### src/rtl/pc_update_sequencer.sv
// Multi-cycle control FSM for the program-counter write path.
// It steps through IDLE, FETCH, DECODE, EXEC, UPDATE and HALT, and drives
// the PC-source selects, the PC and IR write strobes and a retired-instruction
// counter.
module pc_update_sequencer #(
  parameter int unsigned CNT_W         = 16,
  parameter int unsigned FETCH_TIMEOUT = 15
) (
  input  logic             clk,
  input  logic             rst,
  input  logic             instr_valid,
  input  logic [2:0]       op_class,
  input  logic             zero_flag,
  input  logic             stall,
  output logic             fetch_req,
  output logic             IR_write,
  output logic             PC_write,
  output logic [1:0]       M1,
  output logic             M7,
  output logic             halted,
  output logic             fetch_err,
  output logic [CNT_W-1:0] instr_count
);

  localparam logic [2:0] StIdle   = 3'd0;
  localparam logic [2:0] StFetch  = 3'd1;
  localparam logic [2:0] StDecode = 3'd2;
  localparam logic [2:0] StExec   = 3'd3;
  localparam logic [2:0] StUpdate = 3'd4;
  localparam logic [2:0] StHalt   = 3'd5;

  localparam logic [2:0] OpSeq  = 3'd0;
  localparam logic [2:0] OpJump = 3'd1;
  localparam logic [2:0] OpJr   = 3'd2;
  localparam logic [2:0] OpBeq  = 3'd3;
  localparam logic [2:0] OpBne  = 3'd4;
  localparam logic [2:0] OpHalt = 3'd5;

  localparam int unsigned WaitW = (FETCH_TIMEOUT < 2) ? 1 : $clog2(FETCH_TIMEOUT + 1);
  // Timeout fires on the cycle that would make the wait count reach FETCH_TIMEOUT.
  localparam logic [WaitW-1:0] WaitLast = WaitW'(FETCH_TIMEOUT - 1);

  logic [2:0]       state_q, state_d;
  logic [WaitW-1:0] wait_q, wait_d;
  logic [2:0]       op_q, op_d;
  logic [1:0]       m1_q, m1_d;
  logic             m7_q, m7_d;
  logic             err_q, err_d;
  logic [CNT_W-1:0] cnt_q, cnt_d;

  // Next-state logic; the wait counter clears in every state but FETCH, so
  // it starts at zero on each FETCH entry.
  always_comb begin
    state_d = state_q;
    wait_d  = '0;
    op_d    = op_q;
    m1_d    = m1_q;
    m7_d    = m7_q;
    err_d   = err_q;
    cnt_d   = cnt_q;
    case (state_q)
      StIdle: state_d = StFetch;
      StFetch: begin
        // A valid instruction wins over a coincident timeout.
        if (instr_valid) begin
          state_d = StDecode;
        end else if (wait_q == WaitLast) begin
          err_d   = 1'b1;
          state_d = StHalt;
        end else begin
          wait_d = wait_q + WaitW'(1);
        end
      end
      StDecode: begin
        if (!stall) begin
          op_d    = op_class;
          state_d = StExec;
        end
      end
      StExec: begin
        if (!stall) begin
          if (op_q == OpHalt) begin
            state_d = StHalt;
          end else begin
            case (op_q)
              OpJump: m1_d = 2'd0;
              OpJr:   m1_d = 2'd2;
              OpBeq: begin
                m1_d = 2'd1;
                m7_d = zero_flag;
              end
              OpBne: begin
                m1_d = 2'd1;
                m7_d = ~zero_flag;
              end
              default: begin  // seq, and classes 6-7
                m1_d = 2'd1;
                m7_d = 1'b0;
              end
            endcase
            state_d = StUpdate;
          end
        end
      end
      StUpdate: begin
        if (!stall) begin
          cnt_d   = cnt_q + CNT_W'(1);
          state_d = StFetch;
        end
      end
      StHalt:  state_d = StHalt;
      default: state_d = StIdle;
    endcase
  end

  // State registers with synchronous active-high reset.
  always_ff @(posedge clk) begin
    if (rst) begin
      state_q <= StIdle;
      wait_q  <= '0;
      op_q    <= OpSeq;
      m1_q    <= 2'd1;
      m7_q    <= 1'b0;
      err_q   <= 1'b0;
      cnt_q   <= '0;
    end else begin
      state_q <= state_d;
      wait_q  <= wait_d;
      op_q    <= op_d;
      m1_q    <= m1_d;
      m7_q    <= m7_d;
      err_q   <= err_d;
      cnt_q   <= cnt_d;
    end
  end

  // Strobes are decoded from the current state; selects come straight from flops.
  always_comb begin
    fetch_req   = (state_q == StFetch);
    IR_write    = (state_q == StFetch) && instr_valid;
    PC_write    = (state_q == StUpdate) && !stall;
    halted      = (state_q == StHalt);
    M1          = m1_q;
    M7          = m7_q;
    fetch_err   = err_q;
    instr_count = cnt_q;
  end

endmodule

### config.mk
export PLATFORM = asap7
export DESIGN_NAME = pc_update_sequencer
export DESIGN_NICKNAME = d
export VERILOG_FILES = /design/src/rtl/pc_update_sequencer.sv
export SDC_FILE = /design/constraint.sdc
export NUM_CORES = 1
export LEC_CHECK = 0
export ABC_AREA = 1
export ABC_CLOCK_PERIOD_IN_PS = 240
export BUFFER_PORTS_ARGS = -buffer_cell BUFx2_ASAP7_75t_R
export CAP_MARGIN = 10
export CORE_UTILIZATION = 50
export CORNER = BC
export DETAILED_ROUTE_END_ITERATION = 10
export GPL_ROUTABILITY_DRIVEN = 0
export GPL_TIMING_DRIVEN = 0
export PLACE_DENSITY = 0.83
export SLEW_MARGIN = 15
export SYNTH_ARGS = -nofsm -noshare
export SYNTH_HDL_FRONTEND = slang
export SYNTH_SLANG_ARGS = --single-unit
### constraint.sdc
# times in ps, capacitances in fF
create_clock -name clk -period 240 [get_ports clk]
set_clock_uncertainty 10 [all_clocks]
set_input_delay 24 -clock clk [delete_from_list [all_inputs] [get_ports clk]]
set_output_delay 24 -clock clk [all_outputs]
set_load 5 [all_outputs]
==> flow_summary_export.csv <==
group,metric,value,unit
outcome,status,"completed",
power,power,524,uW
sta,fin_crit,213,ps
sta,finalCritPeriodShare,88.9,%
synth,synth.top_cells.by_area,"DFFHQNx1, NOR2x1, OAI21x1, NAND2x1, INVx1",
global_routing,grt_pass1_vias,1676,
synth,syn_area,26.5,um2
setup_path,max_stage_delay,39,ps
detailed_routing,wl_per_cell,1.25,um
clock_network,clkLatencyLatePin,36,ps
flow_run,max-cap-violations,0,
placed_design,hpwl,313,um
clock_network,cts_htree_levels,2,
placed_design,io_buffers,30,
sta,fin_ws,26.6,ps
clock_network,clock_sinks,30,
detailed_routing,ant_nets,0,
power,power_density,16900,mW/mm2
setup_path,cp.arrival,179,ps
setup_path,end_kind,"output port",
cells_and_area,area_growth,16.9,%
placed_design,dp_cells,302,
detailed_routing,vias_per_cell,5.47,
cells_and_area,fill_cells,289,
setup_path,path_max_fanout,10,
setup_path,crit_type,"reg2out",
synth,ys_top_cells_by_count,"NOR2x1, INVx1, DFFHQNx1, OAI21x1, NAND2x1",
synth,synth.most_common_cell,"NOR2x1",
setup_path,rrSetupSlack,62,ps
placed_design,pre_cts_ws,58.7,ps
synth,synth_cells,220,
global_routing,grt.total_usage,6.18,%
clock_network,cts_setup_buffers,0,
global_routing,grt_pass1_wl,692,um
global_routing,grt_max_degree,11,
synth,syn-num-nets,228,
min_path,hold_depth,4,
clock_network,cts_buffer_depth,2,
synth,syn_area_per_cell,0.120,um2
clock_network,cts_root_buf,"BUFx2",
synth,synth_seq_area_share,33.0,%
sta,rsz0062_at_grt,"no",
detailed_routing,vias,1706,
floorplan,dieArea,86.1,um2
synth,synth_area_leader_cell,"DFFHQNx1",
clock_network,cts_buffers,5,
floorplan,start_util,52.2,%
synth,ys.flop_type,"DFFHQNx1",
synth,ys_ff_latch,30,
synth,synthArstFlopShare,0,%
clock_network,cts_tree,"done",
placed_design,dpl_cell_area,30.2,um2
detailed_routing,drc_errors,0,
detailed_routing,drt_iter0_markers,11,
floorplan,pin_count,32,
global_routing,overflow,0,
sta,max_freq,4690,MHz
synth,synth_cell_type_count,32,
floorplan,fp.dieH,9.28,um
setup_path,required,206,ps
cells_and_area,diodes,0,
setup_path,crit_path_top_delay_cell,"DFFHQNx1",
clock_network,clkSlewWorstSetupHoldPaths,20,ps
cells_and_area,drive_gt1_share,29.2,%
setup_path,path_cells,"BUFx6f > NAND2x2 > NOR3x2 > BUFx12f > BUFx2",
synth,synth_top_area_share,33.0,%
sta,drv_slew,0,
sta,setup_tns,0,ps
min_path,hold_class,"in2reg",
cells_and_area,nNetsFinal,269,
setup_path,worstRegToRegCells,7,
floorplan,rows,26,
sta,worst_pin_slew,46.3,ps
synth,synth_warnings,1,
cells_and_area,final_cells,312,
power,p_leak,18.1,nW
sta,final-setup-viol-count,0,
cells_and_area,design_area,31.0,um2
setup_path,cp-start-kind,"register",
floorplan,fp.dieW,9.28,um
floorplan,core,50.8,um2
power,ir_drop,3820,uV
detailed_routing,wl,390,um
detailed_routing,drt-pass1-iter-count,2,
sta,slew_headroom,85.5,%
sta,final-hold-violation-count,0,
==> power breakdown <==
part           internal [mW]  switching [mW]
combinational         0.0750           0.126
sequential             0.213          0.0106
clock                 0.0381          0.0616
total                  0.326           0.198
==> through the flow <==
stage               hold WS (ps)  utilization [%]
floorplan                   17.0                -
global placement            25.1             59.4
detailed placement          25.5             59.4
CTS                        0.822             61.0
global route               0.598             61.0
finish                      1.42             61.0
==> state kept, by name, summed over array words and instances (netlist names) <==
register     cells
wait_q           4
fetch_err        1
op_q             3
M7               1
M1               2
state_q          3
instr_count     16
==> metal layers <==
layer | routed length (um) | GRT usage (%) | up-vias
M1 | - | - | 761
M2 | 161 | 13.0 | 863
M3 | 193 | 12.4 | 61
M4 | 22 | 2.60 | 21
M5 | 12 | 2.12 | 0
M6 | 0 | 0 | 0
M7 | 0 | 0 | -
==> path summary, 6_finish.rpt <==
| kind | start | end |
|---|---|---|
| worst min register to register | M1[0] | M1[0] |
| worst min-delay path | op_class[1] | op_q[1] |
| worst max-delay path | state_q[1] | PC_write |
| worst max register to register | state_q[1] | instr_count[3] |
==> timing repair <==
item / in CTS / in global routing
gates resized for setup: 0 / 0
hold buffers: 4 / 0
hold endpoints to repair: 5 / 0
==> placed cells by master, fill, tap and decap left out <==
cell type | Yosys | final
NOR2x1 | 46 | 46
BUFx2 | 4 | 43
INVx1 | 35 | 35
DFFHQNx1 | 30 | 30
OAI21x1 | 19 | 19
NAND2x1 | 18 | 18
AND2x2 | 10 | 10
AND3x1 | 8 | 8
AOI21x1 | 8 | 8
NAND3x1 | 6 | 6
OA21x2 | 5 | 5
NAND2x2 | 4 | 4
AO21x1 | 4 | 4
NOR3x1 | 3 | 3
BUFx4f | 1 | 2
OR3x1 | 2 | 2
OR4x1 | 2 | 2
BUFx6f | 1 | 1
BUFx3 | 1 | 1
NOR3x2 | 1 | 1
BUFx12f | 1 | 1
INVx4 | 1 | 1
NOR2x2 | 1 | 1
INVx2 | 1 | 1
INVx3 | 1 | 1
OR4x2 | 1 | 1
XNOR2x2 | 1 | 1
AND4x1 | 1 | 1
XOR2x2 | 1 | 1
AOI221x1 | 1 | 1
AND2x4 | 1 | 1
AOI211x1 | 1 | 1
==> logic make-up (layout without fill, tap and decap cells) <==
kind of cell              after synthesis  in the layout  synth area share, %
and+or+nand+nor                       104            104                 39.2
DFF                                    30             30                 33.0
buffers and inverters                  46             86                 10.0
AOI/OAI and AO/OA                      38             38                 16.6
xor gates and xnor gates                2              2                 1.21
==> worst max-delay path, delay by kind of cell (launching register included) <==
family	cells	cell delay, ps
DFF	1	39
and+or+nand+nor	2	38
buffers and inverters	3	62
==> area by class of cell <==
class | count | area [um2] | share of cell area (%)
Buffer | 8 | 0.904 | 2.92
Tap cell | 52 | 1.52 | 4.90
Inverter | 38 | 1.75 | 5.65
Timing Repair Buffer | 34 | 2.48 | 8.00
Clock buffer | 6 | 0.481 | 1.55
Multi-Input combinational cell | 144 | 15.1 | 48.7
Sequential cell | 30 | 8.75 | 28.2
Note: power is estimated with default switching activity, not from simulation.
